The PDK used here is IHP SG13G2 with a modified .lib file: the timing, capacitance and power values were changed, while the .lef, .gds and wire RC files are unchanged. All results below are for the modified .lib, and differ from what the original PDK gives.

## src/rtl/reset_seq_pkg.sv

```systemverilog
// rtl/reset_seq_pkg.sv - shared state encoding and width helper for the staggered reset sequencer
package reset_seq_pkg;

    typedef enum logic [1:0] {
        WAIT    = 2'd0,
        ASSERT  = 2'd1,
        RELEASE = 2'd2,
        DONE    = 2'd3
    } state_t;

    // Smallest unsigned width whose all-ones value covers max_val.
    function automatic int cnt_width(input longint max_val);
        int w;
        w = 1;
        while (((64'd1 << w) - 64'd1) < 64'(max_val)) begin
            w++;
        end
        return w;
    endfunction

endpackage

```

## src/rtl/reset_seq.sv

```systemverilog
// rtl/reset_seq.sv - staggered multi-channel reset sequencer with runtime re-trigger
// Optional watchdog re-trigger in DONE when RESET_SEQ_WDOG_EN is defined.
module reset_seq
    import reset_seq_pkg::*;
#(
    parameter int N_CH    = 4,
    parameter int CNT_W   = 30,
    parameter int DELAY   = 10000,
    parameter int PULSE   = 10000,
    parameter int STAGGER = 1000,
    parameter int WDOG    = 1000000
) (
    input  logic            clk_in,
    input  logic            rst_n,
    input  logic            EN,
    input  logic            req,
    input  logic            kick,
    output logic [N_CH-1:0] rst,
    output logic            busy,
    output logic            done
);

    localparam int REL_SPAN = PULSE + (N_CH - 1) * STAGGER;
    localparam int MAX_CNT  = (DELAY > REL_SPAN) ? DELAY : REL_SPAN;

    if (CNT_W < cnt_width(MAX_CNT)) begin : g_cnt_w_check
        $error("reset_seq: CNT_W too narrow for DELAY/PULSE/STAGGER");
    end

    // The hold-off spans DELAY full cycles counted from the first enabled edge.
    localparam logic [CNT_W-1:0] DELAY_END = CNT_W'(DELAY);
    localparam logic [CNT_W-1:0] PULSE_END = CNT_W'(PULSE - 1);
    localparam logic [CNT_W-1:0] LAST_END  = CNT_W'((N_CH - 1) * STAGGER - 1);
    localparam logic [N_CH-1:0]  ALL_ON    = {N_CH{1'b1}};
    localparam bit               FAST_DONE = (STAGGER == 0) || (N_CH == 1);

    state_t            state_q, state_d;
    logic [CNT_W-1:0]  cnt_q, cnt_d;
    logic [N_CH-1:0]   rst_q, rst_d;
    logic              busy_q, busy_d;
    logic              done_q, done_d;
    logic              wd_fire;

    always_comb begin
        state_d = state_q;
        cnt_d   = cnt_q;
        rst_d   = rst_q;
        busy_d  = busy_q;
        done_d  = done_q;
        case (state_q)
            WAIT: begin
                if (cnt_q == DELAY_END) begin
                    state_d = ASSERT;
                    cnt_d   = '0;
                    rst_d   = ALL_ON;
                    busy_d  = 1'b1;
                end else begin
                    cnt_d = cnt_q + 1'b1;
                end
            end
            ASSERT: begin
                if (cnt_q == PULSE_END) begin
                    cnt_d = '0;
                    if (FAST_DONE) begin
                        state_d = DONE;
                        rst_d   = '0;
                        busy_d  = 1'b0;
                        done_d  = 1'b1;
                    end else begin
                        state_d  = RELEASE;
                        rst_d[0] = 1'b0;
                    end
                end else begin
                    cnt_d = cnt_q + 1'b1;
                end
            end
            RELEASE: begin
                for (int k = 1; k < N_CH; k++) begin
                    if (cnt_q == CNT_W'(k * STAGGER - 1)) begin
                        rst_d[k] = 1'b0;
                    end
                end
                // Counter is left frozen once DONE is reached.
                if (cnt_q == LAST_END) begin
                    state_d = DONE;
                    rst_d   = '0;
                    busy_d  = 1'b0;
                    done_d  = 1'b1;
                end else begin
                    cnt_d = cnt_q + 1'b1;
                end
            end
            DONE: begin
                if (req || wd_fire) begin
                    state_d = ASSERT;
                    cnt_d   = '0;
                    rst_d   = ALL_ON;
                    busy_d  = 1'b1;
                    done_d  = 1'b0;
                end
            end
            default: begin
                state_d = WAIT;
                cnt_d   = '0;
                rst_d   = '0;
                busy_d  = 1'b0;
                done_d  = 1'b0;
            end
        endcase
    end

    // Disable clears exactly like reset so no channel is driven while off.
    always_ff @(posedge clk_in) begin
        if (!rst_n || !EN) begin
            state_q <= WAIT;
            cnt_q   <= '0;
            rst_q   <= '0;
            busy_q  <= 1'b0;
            done_q  <= 1'b0;
        end else begin
            state_q <= state_d;
            cnt_q   <= cnt_d;
            rst_q   <= rst_d;
            busy_q  <= busy_d;
            done_q  <= done_d;
        end
    end

`ifdef RESET_SEQ_WDOG_EN
    localparam logic [CNT_W-1:0] WDOG_END = CNT_W'(WDOG - 1);

    logic [CNT_W-1:0] wd_q, wd_d;

    assign wd_fire = (state_q == DONE) && !kick && (wd_q == WDOG_END);

    always_comb begin
        wd_d = '0;
        if ((state_q == DONE) && !req && !kick && !wd_fire) begin
            wd_d = wd_q + 1'b1;
        end
    end

    always_ff @(posedge clk_in) begin
        if (!rst_n || !EN) begin
            wd_q <= '0;
        end else begin
            wd_q <= wd_d;
        end
    end
`else
    logic unused_kick;
    assign unused_kick = kick;
    assign wd_fire     = 1'b0;
`endif

    assign rst  = rst_q;
    assign busy = busy_q;
    assign done = done_q;

endmodule

```

## config.mk

```make
export PLATFORM = ihp-sg13g2
export DESIGN_NAME = reset_seq
export DESIGN_NICKNAME = d
export VERILOG_FILES = /design/src/rtl/reset_seq_pkg.sv /design/src/rtl/reset_seq.sv
export SDC_FILE = /design/constraint.sdc
export NUM_CORES = 1
export LEC_CHECK = 0
export BUFFER_PORTS_ARGS = -buffer_cell sg13g2_buf_2
export CAP_MARGIN = 20
export CELL_PAD_IN_SITES_DETAIL_PLACEMENT = 1
export CELL_PAD_IN_SITES_GLOBAL_PLACEMENT = 1
export CORE_MARGIN = 24
export CORE_UTILIZATION = 45
export CTS_CLUSTER_DIAMETER = 40
export DETAILED_ROUTE_END_ITERATION = 12
export GPL_TIMING_DRIVEN = 0
export LIB_FILES = /design/modified/sg13g2_stdcell_typ_1p20V_25C.lib
export PLACE_DENSITY_LB_ADDON = 0.08
export SLEW_MARGIN = 0
export SYNTH_ARGS = -nofsm -noshare
export SYNTH_HDL_FRONTEND = slang
export SYNTH_SLANG_ARGS = --single-unit
```

## constraint.sdc

```tcl
create_clock -name clk_in -period 1.9 [get_ports clk_in]
set_input_delay 0.19 -clock clk_in [delete_from_list [all_inputs] [get_ports clk_in]]
set_output_delay 0.19 -clock clk_in [all_outputs]
set_load 0.05 [all_outputs]
```

## ihp-sg13g2_excerpts/config.mk

```make
# Excerpt of ihp-sg13g2/config.mk
# A value set with ?= is a default, which the design's own settings replace.
export DONT_USE_CELLS += \
sg13g2_lgcp_1 \
sg13g2_sighold \
sg13g2_slgcp_1 \
sg13g2_dfrbp_2
export IO_PLACER_V ?= Metal2
export IO_PLACER_H ?= Metal3
export CORE_MARGIN ?= 17.5
export PLACE_DENSITY ?= 0.65
export MIN_ROUTING_LAYER    ?= Metal2
export MAX_ROUTING_LAYER    ?= Metal5
```

## ihp-sg13g2_excerpts/tech.lef

```lef
# Excerpt of ihp-sg13g2/lef/sg13g2_tech.lef
LAYER Metal2
  TYPE ROUTING ;
  DIRECTION VERTICAL ;
  PITCH 0.48 ;
  WIDTH 0.20 ;
END Metal2
LAYER Metal3
  TYPE ROUTING ;
  DIRECTION HORIZONTAL ;
  PITCH 0.42 ;
  WIDTH 0.20 ;
END Metal3
LAYER Metal4
  TYPE ROUTING ;
  DIRECTION VERTICAL ;
  PITCH 0.48 ;
  WIDTH 0.20 ;
END Metal4
LAYER Metal5
  TYPE ROUTING ;
  DIRECTION HORIZONTAL ;
  PITCH 0.42 ;
  WIDTH 0.20 ;
END Metal5
# Excerpt of ihp-sg13g2/lef/sg13g2_stdcell.lef
SITE CoreSite
  CLASS CORE ;
  SIZE 0.48 BY 3.78 ;
END CoreSite
```

## ihp-sg13g2_excerpts/setRC.tcl

```tcl
# Excerpt of ihp-sg13g2/setRC.tcl
# Resistance in kohm and capacitance in pF, per um of wire. Final timing uses extracted values instead.
set_layer_rc -layer Metal2 -resistance 2.53519E-03 -capacitance 1.69121E-04
set_layer_rc -layer Metal3 -resistance 1.54329E-03 -capacitance 1.82832E-04
set_layer_rc -layer Metal4 -resistance 6.31424E-04 -capacitance 1.66454E-04
set_layer_rc -layer Metal5 -resistance 6.84051E-04 -capacitance 8.57431E-05
set_wire_rc -signal -resistance 2.07259E-03 -capacitance 1.73072E-04
set_wire_rc -clock -resistance 2.48603E-03 -capacitance 1.44812E-04
```

## ihp-sg13g2_excerpts/modified/cells.lib

```liberty
/* modified .lib (not the original values) */
/* An excerpt, not the whole library; the values are the modified ones that the flow read. It holds,
   for a selection of cell families, the type with the most total area after synthesis of the first
   run. Some cells of the worst setup path after synthesis of the first run are included. Some of
   that path's arcs have their delay table, with only the index points near the path's slews and
   loads. Further tables are examples, with their first few index points only. Other cells,
   attributes and tables are omitted. */
/* /design/modified/sg13g2_stdcell_typ_1p20V_25C.lib (modified) */
library (sg13g2_stdcell_typ_1p20V_25C) {
  delay_model : table_lookup;
  capacitive_load_unit (1,pf);
  leakage_power_unit : "1pW";
  time_unit : "1ns";
  voltage_unit : "1V";
  input_threshold_pct_fall : 50;
  input_threshold_pct_rise : 50;
  nom_voltage : 1.2;
  output_threshold_pct_fall : 50;
  output_threshold_pct_rise : 50;
  slew_lower_threshold_pct_fall : 20;
  slew_lower_threshold_pct_rise : 20;
  slew_upper_threshold_pct_fall : 80;
  slew_upper_threshold_pct_rise : 80;
  power_lut_template (POWER_7x7ds1) {
    variable_1 : input_transition_time;
    variable_2 : total_output_net_capacitance;
  }
  lu_table_template (TIMING_DELAY_7x7ds1) {
    variable_1 : input_net_transition;
    variable_2 : total_output_net_capacitance;
  }
  power_lut_template (passive_POWER_7x1ds1) {
    variable_1 : input_transition_time;
  }
  cell (sg13g2_a21oi_1) {
    area : 9.072;
    cell_leakage_power : 97.3055;
    pin (Y) {
      direction : "output";
      function : "!((A1*A2)+B1)";
    }
    pin (A1) {
      direction : "input";
      capacitance : 0.00213988;
    }
    pin (A2) {
      direction : "input";
      capacitance : 0.00216514;
    }
    pin (B1) {
      direction : "input";
      capacitance : 0.00204359;
    }
  }
  cell (sg13g2_a21oi_2) {
    area : 14.5152;
    pin (Y) {
      direction : "output";
      function : "!((A1*A2)+B1)";
      timing () {
        related_pin : "A2";
        timing_sense : negative_unate;
        timing_type : combinational;
        cell_fall (TIMING_DELAY_7x7ds1) {
          index_1 ("0.0186, 0.0966, 0.174");
          index_2 ("0.001, 0.0468");
          values ( \
            "0.0570151, 0.193095", \
            "0.0961807, 0.245437", \
            "0.121291, 0.290612" \
          );
        }
      }
    }
    pin (A1) {
      direction : "input";
      capacitance : 0.00412726;
    }
    pin (A2) {
      direction : "input";
      capacitance : 0.004317;
    }
    pin (B1) {
      direction : "input";
      capacitance : 0.00400448;
    }
  }
  cell (sg13g2_and3_1) {
    area : 12.7008;
    pin (X) {
      direction : "output";
      function : "(A*B*C)";
      timing () {
        related_pin : "C";
        timing_sense : positive_unate;
        timing_type : combinational;
        cell_fall (TIMING_DELAY_7x7ds1) {
          index_1 ("0.0186, 0.0966, 0.174");
          index_2 ("0.001, 0.0234");
          values ( \
            "0.135485, 0.250504", \
            "0.210892, 0.32732", \
            "0.261997, 0.381118" \
          );
        }
      }
    }
    pin (A) {
      direction : "input";
      capacitance : 0.00281465;
    }
    pin (B) {
      direction : "input";
      capacitance : 0.002791;
    }
    pin (C) {
      direction : "input";
      capacitance : 0.00279995;
    }
  }
  cell (sg13g2_and4_1) {
    area : 14.5152;
    cell_leakage_power : 124.565;
    pin (X) {
      direction : "output";
      function : "(A*B*C*D)";
    }
    pin (A) {
      direction : "input";
      capacitance : 0.00263044;
    }
    pin (B) {
      direction : "input";
      capacitance : 0.00277033;
    }
    pin (C) {
      direction : "input";
      capacitance : 0.00276522;
    }
    pin (D) {
      direction : "input";
      capacitance : 0.00277406;
    }
  }
  cell (sg13g2_buf_8) {
    area : 23.5872;
    cell_leakage_power : 838.155;
    pin (X) {
      direction : "output";
      function : "A";
      timing () {
        related_pin : "A";
        timing_sense : positive_unate;
        timing_type : combinational;
        cell_fall (TIMING_DELAY_7x7ds1) {
          index_1 ("0.0186, 0.0966");
          index_2 ("0.001, 0.1872");
          values ( \
            "0.117886, 0.240452", \
            "0.18737, 0.312198" \
          );
        }
      }
      internal_power () {
        related_pin : "A";
        rise_power (POWER_7x7ds1) {
          index_1 ("0.0186, 0.0966");
          index_2 ("0.001, 0.1872");
          values ( \
            "0.0398585, 0.0444171", \
            "0.0390733, 0.0422277" \
          );
        }
      }
    }
    pin (A) {
      direction : "input";
      capacitance : 0.00642433;
    }
  }
  cell (sg13g2_dfrbpq_1) {
    area : 48.9888;
    cell_leakage_power : 372.677;
    pin (Q) {
      direction : "output";
      function : "IQ";
      timing () {
        related_pin : "CLK";
        timing_sense : non_unate;
        timing_type : rising_edge;
        cell_fall (TIMING_DELAY_7x7ds1) {
          index_1 ("0.0186, 0.0966");
          index_2 ("0.001, 0.0234");
          values ( \
            "0.209828, 0.2844", \
            "0.260976, 0.33572" \
          );
        }
      }
    }
    pin (CLK) {
      direction : "input";
      capacitance : 0.00274198;
      internal_power () {
        rise_power (passive_POWER_7x1ds1) {
          index_1 ("0.0186, 0.0966, 0.174");
          values ( \
            "0.0130352, 0.0125794, 0.0126105" \
          );
        }
      }
    }
    pin (D) {
      direction : "input";
      capacitance : 0.00140542;
    }
    pin (RESET_B) {
      direction : "input";
      capacitance : 0.00503579;
    }
    ff (IQ,IQN) {
      clear : "RESET_B'";
      clocked_on : "CLK";
      next_state : "D";
    }
  }
  cell (sg13g2_inv_1) {
    area : 5.4432;
    cell_leakage_power : 55.4428;
    pin (Y) {
      direction : "output";
      function : "!(A)";
      timing () {
        related_pin : "A";
        timing_sense : negative_unate;
        timing_type : combinational;
        cell_rise (TIMING_DELAY_7x7ds1) {
          index_1 ("0.0186, 0.0966");
          index_2 ("0.001, 0.0234");
          values ( \
            "0.037839, 0.15621", \
            "0.0732935, 0.234377" \
          );
        }
      }
    }
    pin (A) {
      direction : "input";
      capacitance : 0.00232263;
    }
  }
  cell (sg13g2_mux2_1) {
    area : 18.144;
    cell_leakage_power : 201.998;
    pin (X) {
      direction : "output";
      function : "(!S*A0)+(S*A1)";
      timing () {
        related_pin : "A0";
        timing_sense : positive_unate;
        timing_type : combinational;
        cell_rise (TIMING_DELAY_7x7ds1) {
          index_1 ("0.0186, 0.0966");
          index_2 ("0.001, 0.0234");
          values ( \
            "0.0824283, 0.156109", \
            "0.119481, 0.193509" \
          );
        }
      }
    }
    pin (A0) {
      direction : "input";
      capacitance : 0.00239127;
    }
    pin (A1) {
      direction : "input";
      capacitance : 0.00248076;
    }
    pin (S) {
      direction : "input";
      capacitance : 0.00434327;
    }
  }
  cell (sg13g2_nand3_1) {
    area : 9.072;
    cell_leakage_power : 74.9789;
    pin (Y) {
      direction : "output";
      function : "!(A*B*C)";
      timing () {
        related_pin : "A";
        timing_sense : negative_unate;
        timing_type : combinational;
        cell_rise (TIMING_DELAY_7x7ds1) {
          index_1 ("0.0186, 0.0966");
          index_2 ("0.001, 0.0234");
          values ( \
            "0.0302299, 0.105477", \
            "0.0581672, 0.156194" \
          );
        }
      }
    }
    pin (A) {
      direction : "input";
      capacitance : 0.00313895;
    }
    pin (B) {
      direction : "input";
      capacitance : 0.00328034;
    }
    pin (C) {
      direction : "input";
      capacitance : 0.0032473;
    }
  }
  cell (sg13g2_nor2_1) {
    area : 7.2576;
    cell_leakage_power : 95.362;
    pin (Y) {
      direction : "output";
      function : "!(A+B)";
      internal_power () {
        related_pin : "B";
        rise_power (POWER_7x7ds1) {
          index_1 ("0.0186, 0.0966");
          index_2 ("0.001, 0.0234");
          values ( \
            "0.00221144, 0.00262507", \
            "0.00212886, 0.0023743" \
          );
        }
      }
    }
    pin (A) {
      direction : "input";
      capacitance : 0.00252376;
    }
    pin (B) {
      direction : "input";
      capacitance : 0.00242282;
    }
  }
  cell (sg13g2_nor4_2) {
    area : 21.7728;
    pin (Y) {
      direction : "output";
      function : "!(A+B+C+D)";
      timing () {
        related_pin : "C";
        timing_sense : negative_unate;
        timing_type : combinational;
        cell_rise (TIMING_DELAY_7x7ds1) {
          index_1 ("0.0186, 0.0966");
          index_2 ("0.001, 0.0468");
          values ( \
            "0.123511, 0.494783", \
            "0.155473, 0.530049" \
          );
        }
      }
    }
    pin (A) {
      direction : "input";
      capacitance : 0.00477987;
    }
    pin (B) {
      direction : "input";
      capacitance : 0.00474524;
    }
    pin (C) {
      direction : "input";
      capacitance : 0.00470781;
    }
    pin (D) {
      direction : "input";
      capacitance : 0.0045932;
    }
  }
  cell (sg13g2_o21ai_1) {
    area : 9.072;
    cell_leakage_power : 173.497;
    pin (Y) {
      direction : "output";
      function : "!((A1+A2)*B1)";
      timing () {
        related_pin : "A1";
        timing_sense : negative_unate;
        timing_type : combinational;
        cell_rise (TIMING_DELAY_7x7ds1) {
          index_1 ("0.0186, 0.0966, 0.174");
          index_2 ("0.001, 0.0234");
          values ( \
            "0.0782046, 0.261644", \
            "0.111558, 0.299557", \
            "0.133244, 0.332005" \
          );
        }
      }
    }
    pin (A1) {
      direction : "input";
      capacitance : 0.00300068;
    }
    pin (A2) {
      direction : "input";
      capacitance : 0.00297313;
    }
    pin (B1) {
      direction : "input";
      capacitance : 0.00285657;
    }
  }
  cell (sg13g2_or3_1) {
    area : 12.7008;
    cell_leakage_power : 174.35;
    pin (X) {
      direction : "output";
      function : "(A+B+C)";
      timing () {
        related_pin : "A";
        timing_sense : positive_unate;
        timing_type : combinational;
        cell_rise (TIMING_DELAY_7x7ds1) {
          index_1 ("0.0186, 0.0966");
          index_2 ("0.001, 0.0234, 0.039");
          values ( \
            "0.0987713, 0.202261, 0.269138", \
            "0.161326, 0.26542, 0.332235" \
          );
        }
      }
    }
    pin (A) {
      direction : "input";
      capacitance : 0.00238669;
    }
    pin (B) {
      direction : "input";
      capacitance : 0.00232542;
    }
    pin (C) {
      direction : "input";
      capacitance : 0.00221083;
    }
  }
  cell (sg13g2_tiehi) {
    area : 7.2576;
    cell_leakage_power : 39.4849;
    pin (L_HI) {
      direction : "output";
      function : "1";
    }
  }
  cell (sg13g2_xnor2_1) {
    area : 14.5152;
    cell_leakage_power : 243.459;
    pin (Y) {
      direction : "output";
      function : "!(A^B)";
      timing () {
        related_pin : "A";
        timing_sense : non_unate;
        timing_type : combinational;
        cell_rise (TIMING_DELAY_7x7ds1) {
          index_1 ("0.0186, 0.0966, 0.174");
          index_2 ("0.001, 0.0234");
          values ( \
            "0.0598357, 0.205057", \
            "0.0901316, 0.240441", \
            "0.108952, 0.271004" \
          );
        }
      }
    }
    pin (A) {
      direction : "input";
      capacitance : 0.00601532;
    }
    pin (B) {
      direction : "input";
      capacitance : 0.00544449;
    }
  }
}
```

The following results are with the modified .lib, not the original.
Word level (Yosys, flattened, before mapping)
Index checks and enable logic that the tools add are counted.
Storage, ports and cells
  register bits after elaboration: 38
  bits of input ports: 5
  word-level logic and storage cells: 61
Operators by class
  reductions and logical operators: 12
  muxes and demuxes: 25
  add/subtract/negate cells: 1
  eq/ne operators: 15
Operator list (count)
  two-way mux 30 bit: 4
  one-hot mux 30 bit (4 select lines): 1
  equality test 30 x 14 -> 1 bit, second input constant: 2
  adder 30 x 1 -> 30 bit, second input constant: 1
  equality test 30 x 10 -> 1 bit, second input constant: 1
  equality test 30 x 11 -> 1 bit, second input constant: 1
  equality test 30 x 12 -> 1 bit, second input constant: 1
  AND reduction 4 bit: 4
  two-way mux 4 bit: 3
  inequality test 2 bit, second input constant: 5
  one-hot mux 3 bit (3 select lines): 1
  two-way mux 1 bit: 8
  two-way mux 2 bit: 4
  one-hot mux 2 bit (4 select lines): 1
  inequality test 3 bit, second input constant: 2
  equality test 2 bit, second input constant: 2
  one-hot mux 1 bit (4 select lines): 1
  one-hot mux 1 bit (3 select lines): 1
  AND reduction 3 bit: 1
  nonzero test 3 bit: 1
  equality test 2 x 1 -> 1 bit, second input constant: 1
  zero test 1 bit: 2
  zero test 2 bit: 1
  one-hot mux 1 bit (2 select lines): 1
  other kinds (3): 3

Depth between registers and ports, before layout
Gate-level depths: netlist of the first run.
  word-level depth: 4
  gate-level depth with buffers: 8
  gate-level depth less buffers: 5

Worst setup path after synthesis of the first run
No wires, ideal clock.
  path kind: reg-to-reg
  start: reg cnt_q[22]
  end: reg rst_q[0] (netlist: rst[0])
  setup slack: 0.043 ns
  stages on the path, launching flop included: 7
  data arrival time: 1.689 ns
  clock period less this slack: 1.857 ns
  path buffers: 1
  required time: 1.731 ns
  cells stage by stage: dfrbpq_1 -> buf_8 -> nor4_2 -> and4_2 -> and3_1 -> a21oi_2 -> and3_1
On the way
  longest elaborated chain between the ends: 3
  elaborated cells on any way between the ends: 7
  classes of those cells: eq/ne: 6; reduce/logical: 1
Ends and longest elaborated chain
  from (decl): line reset_seq.sv:38  | logic [CNT_W-1:0] cnt_q, cnt_d;
  from (signal assigned): line reset_seq.sv:122  | cnt_q <= cnt_d;
  equality test 30 x 12 -> 1 bit (tied with other cells): line reset_seq.sv:84  | if (cnt_q == LAST_END) begin
  inequality test 2 bit (no source line)
  AND reduction 4 bit (no source line) (*)
  to (signal assigned): line reset_seq.sv:123  | rst_q <= rst_d;
  to (decl): line reset_seq.sv:39  | logic [N_CH-1:0] rst_q, rst_d;
Mark *: on every way between the ends. The rest lies on a longest branch, timed or not.
A chain may end at the register's enable or synchronous reset.

Final worst setup path of the first run
  start: reg cnt_q[8]
  end: reg cnt_q[29]
On the way
  longest elaborated chain between the ends: 3
  elaborated cells on any way between the ends: 10
  classes of those cells: add/sub: 1; eq/ne: 4; mux: 4; reduce/logical: 1
Ends and longest elaborated chain (line)
  adder 30 x 1 -> 30 bit (tied with other cells): reset_seq.sv:58, reset_seq.sv:74, reset_seq.sv:90
  two-way mux 30 bit (tied with other cells): reset_seq.sv:84
  one-hot mux 30 bit (4 select lines) / AND reduction 2 bit (equally long branches)
Parallel ways exist; a longest one is shown, timed or not. The select of a mux whose other input is x is not followed.

Cells and area after synthesis of the first run, for the excerpt's cell types
Instances and area
  dfrbpq_1: count 37, area of all instances 1812.6 um^2
  nor2_1: count 31, area of all instances 225.0 um^2
  buf_8: count 9, area of all instances 212.3 um^2
  xnor2_1: count 12, area of all instances 174.2 um^2
  nand3_1: count 18, area of all instances 163.3 um^2
  a21oi_1: count 17, area of all instances 154.2 um^2
  nor4_2: count 6, area of all instances 130.6 um^2
  o21ai_1: count 10, area of all instances 90.7 um^2
  and4_1: count 5, area of all instances 72.6 um^2
  mux2_1: count 4, area of all instances 72.6 um^2
  inv_1: count 10, area of all instances 54.4 um^2
  or3_1: count 4, area of all instances 50.8 um^2
  and3_1: count 2, area of all instances 25.4 um^2
  a21oi_2: count 1, area of all instances 14.5 um^2
  tiehi: count 1, area of all instances 7.3 um^2
  other types (24): count 103, area of all instances 1079.5 um^2
  all cells: count 270, area of all instances 4340.0 um^2

Worst setup path after synthesis of the first run, arc by arc
No wires, ideal clock.
Launch
  path kind: reg-to-reg
  clock arrival at the launching flip-flop: 0.0000 ns
Arc by arc
  dfrbpq_1: arc CLK to Q, edges rise to fall, slew at the input 0.0000 ns, load 0.0063 pF, cell delay 0.2153 ns
  buf_8: arc A to X, edges fall to fall, slew at the input 0.0404 ns, load 0.0218 pF, cell delay 0.1511 ns
  nor4_2: arc C to Y, edges fall to rise, slew at the input 0.0458 ns, load 0.0062 pF, cell delay 0.1772 ns
  and4_2: arc C to X, edges rise to rise, slew at the input 0.1630 ns, load 0.0194 pF, cell delay 0.4968 ns
  and3_1: arc B to X, edges rise to rise, slew at the input 0.1487 ns, load 0.0086 pF, cell delay 0.3359 ns
  a21oi_2: arc A2 to Y, edges rise to fall, slew at the input 0.1087 ns, load 0.0027 pF, cell delay 0.1059 ns
  and3_1: arc C to X, edges fall to fall, slew at the input 0.0895 ns, load 0.0014 pF, cell delay 0.2062 ns
End of the path
  data arrival time: 1.6885 ns
  required time: 1.7310 ns
  setup slack: 0.0425 ns

The following results are with the modified .lib, not the original.
==> summary.md, run 1 <==
| Metric | Value |
|---|---|
| Sw power | roughly 0.22 mW |
| Hold Crit Start | EN |
| Clock Latency Late Sink | 0.47 ns |
| Layout cell share with drive strength beyond 1 | 0.298 |
| Crit-path max FO | 8 |
| Mux contribution to synthesized area | 0.0167 |
| Simple-Gate Fraction of Synth Area | 0.321 |
| Sequential fraction of the synthesis area | 0.418 |
| Critical R2R Launch | cnt_q[8] |
| Grt total ovfl | 0 |
| RSZ-0062 raised after global routing | true |
| Flop pwr share | 0.721 |
| Mapped cell area | between 4000 and 5000 µm² |
| Core Util, Final | 0.598 |
| P&R area growth vs syn | 27.6% |
| Die H | between 100 and 150 µm |
| Violated checks | setup timing |
| Core footprint | 9250 µm² |
| Detail Route Antenna Nets | 0 |
| Final setup margin | -0.195 ns |
| Min Clock Period, post-route | 2.09 ns |
| 1st-pass router iterations | 4 |
| Ant diodes | 0 |
| Max-fanout violation count | 0 |
| Clock Path Buffers | 2 |
| GRT Total Usage | 0.0624 |
| Detailed-routing wirelength on Metal2 | 5180 µm |
| PwrDens | between 300 and 400 nW/µm² |
| Crit path from | cnt_q[8] |
| Yosys cell types | 39 |
| CTS Buf Count | 9 |
| Dpl hpwl | roughly 6600 µm |
| Leakage | around 180 nW |
| Die Wd | around 150 µm |
| Status | finished with violations |
| Achievable clock frequency | ~0.48 GHz |
| Initial Util | 0.469 |
| Vias per cell | between 5 and 6 |
| Iter 0 DRT Violations | ~120 |
| Final clock skew | around 0.013 ns |
| Crit Path Class | reg -> reg |
| Antenna violations before repair | 0 |
| Mapped Cells | 270 |
| Top Metal Used | Metal4 |
| Root Buffer | buf_4 |
| Int Pwr | 1.49 mW |
| Placed cell count | approximately 320 |
| RD Place Congestion | between 0.4 and 0.5 |
| Clock slew at reported path FFs | approximately 0.08 ns |
| DR DRC count | 0 |
| Final nets | 383 |
| Commonest non-fill, non-tap cell in the layout | buf_1 |
| I/O Buffers | 9 |
| H-tree depth | 3 |
| WL final | approximately 9600 µm |
| First-pass GRT wire length | between 15000 and 20000 µm |
| Tap cell count | 0 |
| Type of origin of the critical path | flip-flop |
| Number of setup violations in the final report | 30 |
| CTS tree | built |
| Avg Synthesized Cell Area | about 16 µm² |
| Clk pwr share | 0.255 |
| Worst VDD drop | around 0.0036 V |
| Worst hold margin | roughly 0.044 ns |
| Total Power | 1.71 mW |
| Max-Slew Margin vs Limit | 0.797 |
| Area of the multi-input gates | between 2000 and 2500 µm² |
| Switch share | 0.127 |
| Largest family of logic cells by synthesized area | simple AND/OR/NAND/NOR gates |
| Compound-Gate Fraction of Synth Area | 0.0899 |
| Yosys warnings | 1 |
| XOR/XNOR Fraction of Synth Area | 0.0635 |
| Hold/Removal Path Class | in -> reg |
| Most frequent cells in the layout | buf_1 (52), tiehi (37), nor2_1 (23), dfrbpq_2 (20), nand3_1 (18) |
| Post-synth top flop | dfrbpq_1 |
| Crit path capture type | flip-flop |
| Total vias in the final route | 2231 |
| Vias in the first global route | about 2.3k |
| Flop and latch count out of synthesis | 37 |
| Routed len/inst | around 25 µm |
| Combinational share of power | 0.024 |
| Clk sinks | 37 |
| Max Cap Viol | 0 |
| WP data arrival | around 2.4 ns |
| Register Area | ~1800 µm² |
| Ports | 11 |
| Pins Over Slew Limit | 0 |
| Final Cell Area | 5540 µm² |
| Worst Path Required | 2.22 ns |
| Row Count | 25 |
| Largest net degree at the start of global routing | 9 |
| Final non-filler cell total | ~380 |
| Fillers | a little over 600 |
| Routed wl Metal3 | just over 4000 µm |
| DR WL Metal4 | approximately 250 µm |
| Final hold viol count | 0 |
| Crit share post-route | 1.10 |
| Placed cell area | about 4700 µm² |
| Die area | 21400 µm² |
| Worst slew pin tran | 0.509 ns |
state kept, by name, summed over array words and instances (netlist names):
name / count
state_q: 2
done: 1
rst: 4
cnt_q: 30
power by group through the flow:
stage	Combinational (mW)	Sequential (mW)	Clock [mW]
finish	0.0412	1.23	0.435
global route	0.0463	1.23	0.488
CTS	0.0403	1.23	0.444
detailed placement	0.0374	1.26	0
floorplan	0.0247	1.26	0
global placement	0.0346	1.26	0
worst max-delay path, stage by stage (launching register included):
cell      delay (ns)
dfrbpq_1        0.28
buf_8           0.15
nand4_1         0.26
or3_1           0.38
buf_8           0.21
buf_16          0.16
nor4_2          0.21
a21oi_2         0.15
nand2b_1        0.14
layer usage:
layer   vias to the layer above  global-route usage
Metal1                     1163                   -
Metal2                     1027               0.162
Metal3                       41              0.0955
Metal4                        0                   0
Metal5                        -                   0
path summary, 6_finish.rpt:
check / to / slack [ns] / cells past startpoint
worst max-delay path: cnt_q[29] / -0.19 / 8
worst min-delay path: state_q[0] / 0.04 / 3
worst max register to register: cnt_q[29] / -0.19 / 8
worst min register to register: rst[1] / 0.43 / 2
cell type report:
class,count,area share
sequential,37,0.334
buffer,10,0.0288
timing repair buffer,72,0.125
tie,37,0.0485
inverter,12,0.0125
clock buffer,12,0.0315
multi-input combinational,199,0.420
what timing repair did:
| action | 4_1_cts | 5_1_grt |
|---|---|---|
| setup buffers | 36 | 20 |
| endpoints found under the setup margin | 37 | 36 |
| hold buffers | 0 | 1 |
| resized for setup | 63 | 27 |
| hold endpoints to repair | 0 | 1 |
| pin swaps | 37 | 31 |
cells in the mapped netlist, types with 2 or more instances:
library cell,count,area (µm²)
a21o_1,4,50.8
a21oi_1,17,154
a221oi_1,3,43.5
a22oi_1,2,21.7
and2_1,7,63.5
and3_1,2,25.4
and4_1,5,72.6
and4_2,2,32.7
buf_1,5,36.3
buf_2,6,54.4
buf_8,9,212
dfrbpq_1,37,1810
inv_1,10,54.4
inv_2,2,14.5
mux2_1,4,72.6
nand2_1,14,102
nand2b_1,5,45.4
nand3_1,18,163
nand3b_1,4,50.8
nand4_1,12,131
nor2_1,31,225
nor2b_1,2,18.1
nor3_1,7,63.5
nor4_1,10,109
nor4_2,6,131
o21ai_1,10,90.7
or2_1,3,27.2
or3_1,4,50.8
or4_1,2,29.0
xnor2_1,12,174
xor2_1,7,102
through the flow:
| step | TNS (ns) | setup WS, ns |
|---|---|---|
| finish | -2.47 | -0.195 |
| global route | -5.26 | -0.258 |
| CTS | -1.20 | -0.135 |
| detailed placement | -15.03 | -0.820 |
| global placement | -4.59 | -0.273 |
| floorplan | 0 | 0.0425 |
cell families after synthesis:
group / count (synthesis)
AOI/OAI and AO/OA: 38
xor gates and xnor gates: 19
buffers and inverters: 33
DFF: 37
muxes: 4
other: 1
and+or+nand+nor: 138
No activity file was read; power rests on OpenSTA's default activity.
==> inputs of run 2 (changes only) <==
--- a/config.mk
+++ b/config.mk
@@ -16,5 +16,5 @@
 export GPL_TIMING_DRIVEN = 0
 export LIB_FILES = /design/modified/sg13g2_stdcell_typ_1p20V_25C.lib
-export PLACE_DENSITY_LB_ADDON = 0.08
+export PLACE_DENSITY = 0.84
 export SLEW_MARGIN = 0
 export SYNTH_ARGS = -nofsm -noshare
==> constraint.sdc (replaced) <==
create_clock -name clk_in -period 1.9 [get_ports clk_in]
set_input_delay 0.095 -clock clk_in [delete_from_list [all_inputs] [get_ports clk_in]]
set_output_delay 0.095 -clock clk_in [all_outputs]
set_load 0.05 [all_outputs]
The following results are with the modified .lib, not the original.
==> summary.md, run 2 (synthesized netlist as in run 1, its figures left out) <==
| Metric | Value |
|---|---|
| Crit Path Class | reg -> reg |
| Crit share post-route | 1.11 |
| Hold Path Depth | 4 |
| PwrDens | ~300 nW/µm² |
| DR DRC count | 0 |
| Hold/Removal Path Class | in -> reg |
| Worst Path Required | 2.19 ns |
| Status | finished with violations |
| Placed cell area | about 4700 µm² |
| Antenna violations before repair | 0 |
| Achievable clock frequency | roughly 0.47 GHz |
| H-tree depth | 3 |
| Total vias in the final route | approximately 2.3k |
| Final Cell Area | around 5600 µm² |
| Sum Neg Setup Slack | -2.14 ns |
| Detailed-routing wirelength on Metal2 | roughly 5500 µm |
| I/O Buffers | 9 |
| Leakage | approximately 170 nW |
| WL final | 9990 µm |
| CTS Buf Count | 9 |
| Grt total ovfl | 0 |
| Reg2reg path depth | 8 |
| Worst VDD drop | ~0.0022 V |
| Clock slew at reported path FFs | ~0.080 ns |
| GRT Total Usage | 0.0616 |
| Iter 0 DRT Violations | around 190 |
| Detail Route Antenna Nets | 0 |
| Ant diodes | 0 |
| Number of setup violations in the final report | 25 |
| Routed len/inst | ~27 µm |
| WP data arrival | around 2.4 ns |
| Layout cell share with drive strength beyond 1 | 0.309 |
| Biggest register | cnt_q |
| RSZ-0062 raised after global routing | true |
| Clock Latency Late Sink | about 0.45 ns |
| Min Clock Period, post-route | roughly 2.1 ns |
| First-pass GRT wire length | between 10000 and 15000 µm |
| Final nets | 379 |
| Final clock skew | between 0.008 and 0.009 ns |
| Max FFs per register | 30 |
| Max Cap Viol | 0 |
| Crit path from | cnt_q[5] |
| CTS tree | built |
| Die area | 21400 µm² |
| Commonest non-fill, non-tap cell in the layout | buf_1 |
| Most frequent cells in the layout | buf_1 (45), tiehi (37), nor2_1 (24), dfrbpq_2 (23), buf_2 (19) |
| Worst slew pin tran | 0.361 ns |
| Dpl hpwl | 6400 µm |
| Crit-path max FO | 6 |
| DR WL Metal4 | around 650 µm |
| RR Endpoint | cnt_q[21] |
| 1st-pass router iterations | 5 |
| Largest net degree at the start of global routing | 9 |
| Violated checks | setup timing |
| Routed wl Metal3 | between 3000 and 4000 µm |
| Root Buffer | buf_4 |
| Initial Util | 0.469 |
| Die Wd | roughly 150 µm |
| Clk sinks | 37 |
| Flop-to-flop setup slack | -0.21 ns |
| Total Power | around 1.7 mW |
| Tap cell count | 0 |
| Clock Path Buffers | 2 |
| Die H | 146 µm |
| Type of origin of the critical path | flip-flop |
| Crit path to | cnt_q[21] |
| Final setup margin | -0.214 ns |
| Max-Slew Margin vs Limit | 0.856 |
| RD Place Congestion | ~0.47 |
| P&R area growth vs syn | 28.5% |
| Max-fanout violation count | 0 |
| Core footprint | 9250 µm² |
| Final hold viol count | 0 |
| Worst slack, placed | -0.830 ns |
| Pins Over Slew Limit | 0 |
| Vias per cell | 6.15 |
| Ports | 11 |
| Crit path capture type | flip-flop |
| Row Count | 25 |
| Vias in the first global route | between 2k and 2.5k |
| Critical R2R Launch | cnt_q[5] |
==> run 2: cell types whose count changed in the layout (fill, tap and decap cells not counted), moves of 2 or more <==
cell / previous run / this run
nor4_1: 5 / 2
dfrbpq_2: 20 / 23
nor4_2: 11 / 14
dfrbpq_1: 17 / 14
a21oi_2: 13 / 11
buf_16: 1 / 3
buf_1: 52 / 45
buf_2: 16 / 19
a21oi_1: 5 / 7
==> run 2: worst min path at each step <==
stage / startpoint / end / slack [ns]
2_1_floorplan: rst_n / cnt_q[1] / 0.25
3_3_place_gp: rst[1] / rst[1] / 0.39
3_5_place_dp: rst[2] / rst[2] / 0.40
4_1_cts: rst_n / cnt_q[26] / 0.07
5_1_grt: rst_n / cnt_q[18] / 0.07
6_report: rst_n / cnt_q[26] / 0.1
==> run 2: layout make-up <==
class,instances,area (µm²)
plain buffers,10,174
clock buffers,12,174
fillers,630,3680
inverters,12,68.9
multi-input cells,199,2330
flip-flops and latches,37,1850
tie cells,37,269
repair buffers,68,704
==> run 2: metrics by stage <==
| stage | hold slack, ns | utilization | instances |
|---|---|---|---|
| finish | 0.0967 | 0.603 | 375 |
| global route | 0.0700 | 0.603 | 375 |
| CTS | 0.0714 | 0.572 | 351 |
| detailed placement | 0.404 | 0.513 | 324 |
| global placement | 0.386 | 0.506 | 315 |
| floorplan | 0.253 | - | 306 |
==> run 2: critical path, cell delays in order (launching register included) <==
cell and delay [ns]:
dfrbpq_2 0.30, buf_16 0.16, nand4_1 0.19, buf_2 0.25
or4_1 0.27, nor3_2 0.24, buf_1 0.28, a21oi_2 0.13
mux2_1 0.15
==> run 2: routing by layer <==
metal	GRT usage	part of all wire	vias up
Metal5	0	0	-
Metal4	0	0.065	0
Metal3	0.0844	0.38	74
Metal2	0.172	0.55	1079
Metal1	-	-	1155
==> run 2: what timing repair did <==
action                                  4_1_cts  5_1_grt
endpoints found under the hold margin         2        0
setup buffers                                24       27
hold buffers                                  1        0
pin swaps                                    30       35
resized for setup                            55       36
cloned                                        0        0
endpoints found under the setup margin       37       35
==> run 2: where the power goes <==
part	internal [mW]	switching, mW	total, mW
clock	0.246	0.178	0.425
combinational	0.0139	0.0276	0.0416
sequential	1.23	0.00139	1.23
total	1.49	0.207	1.70
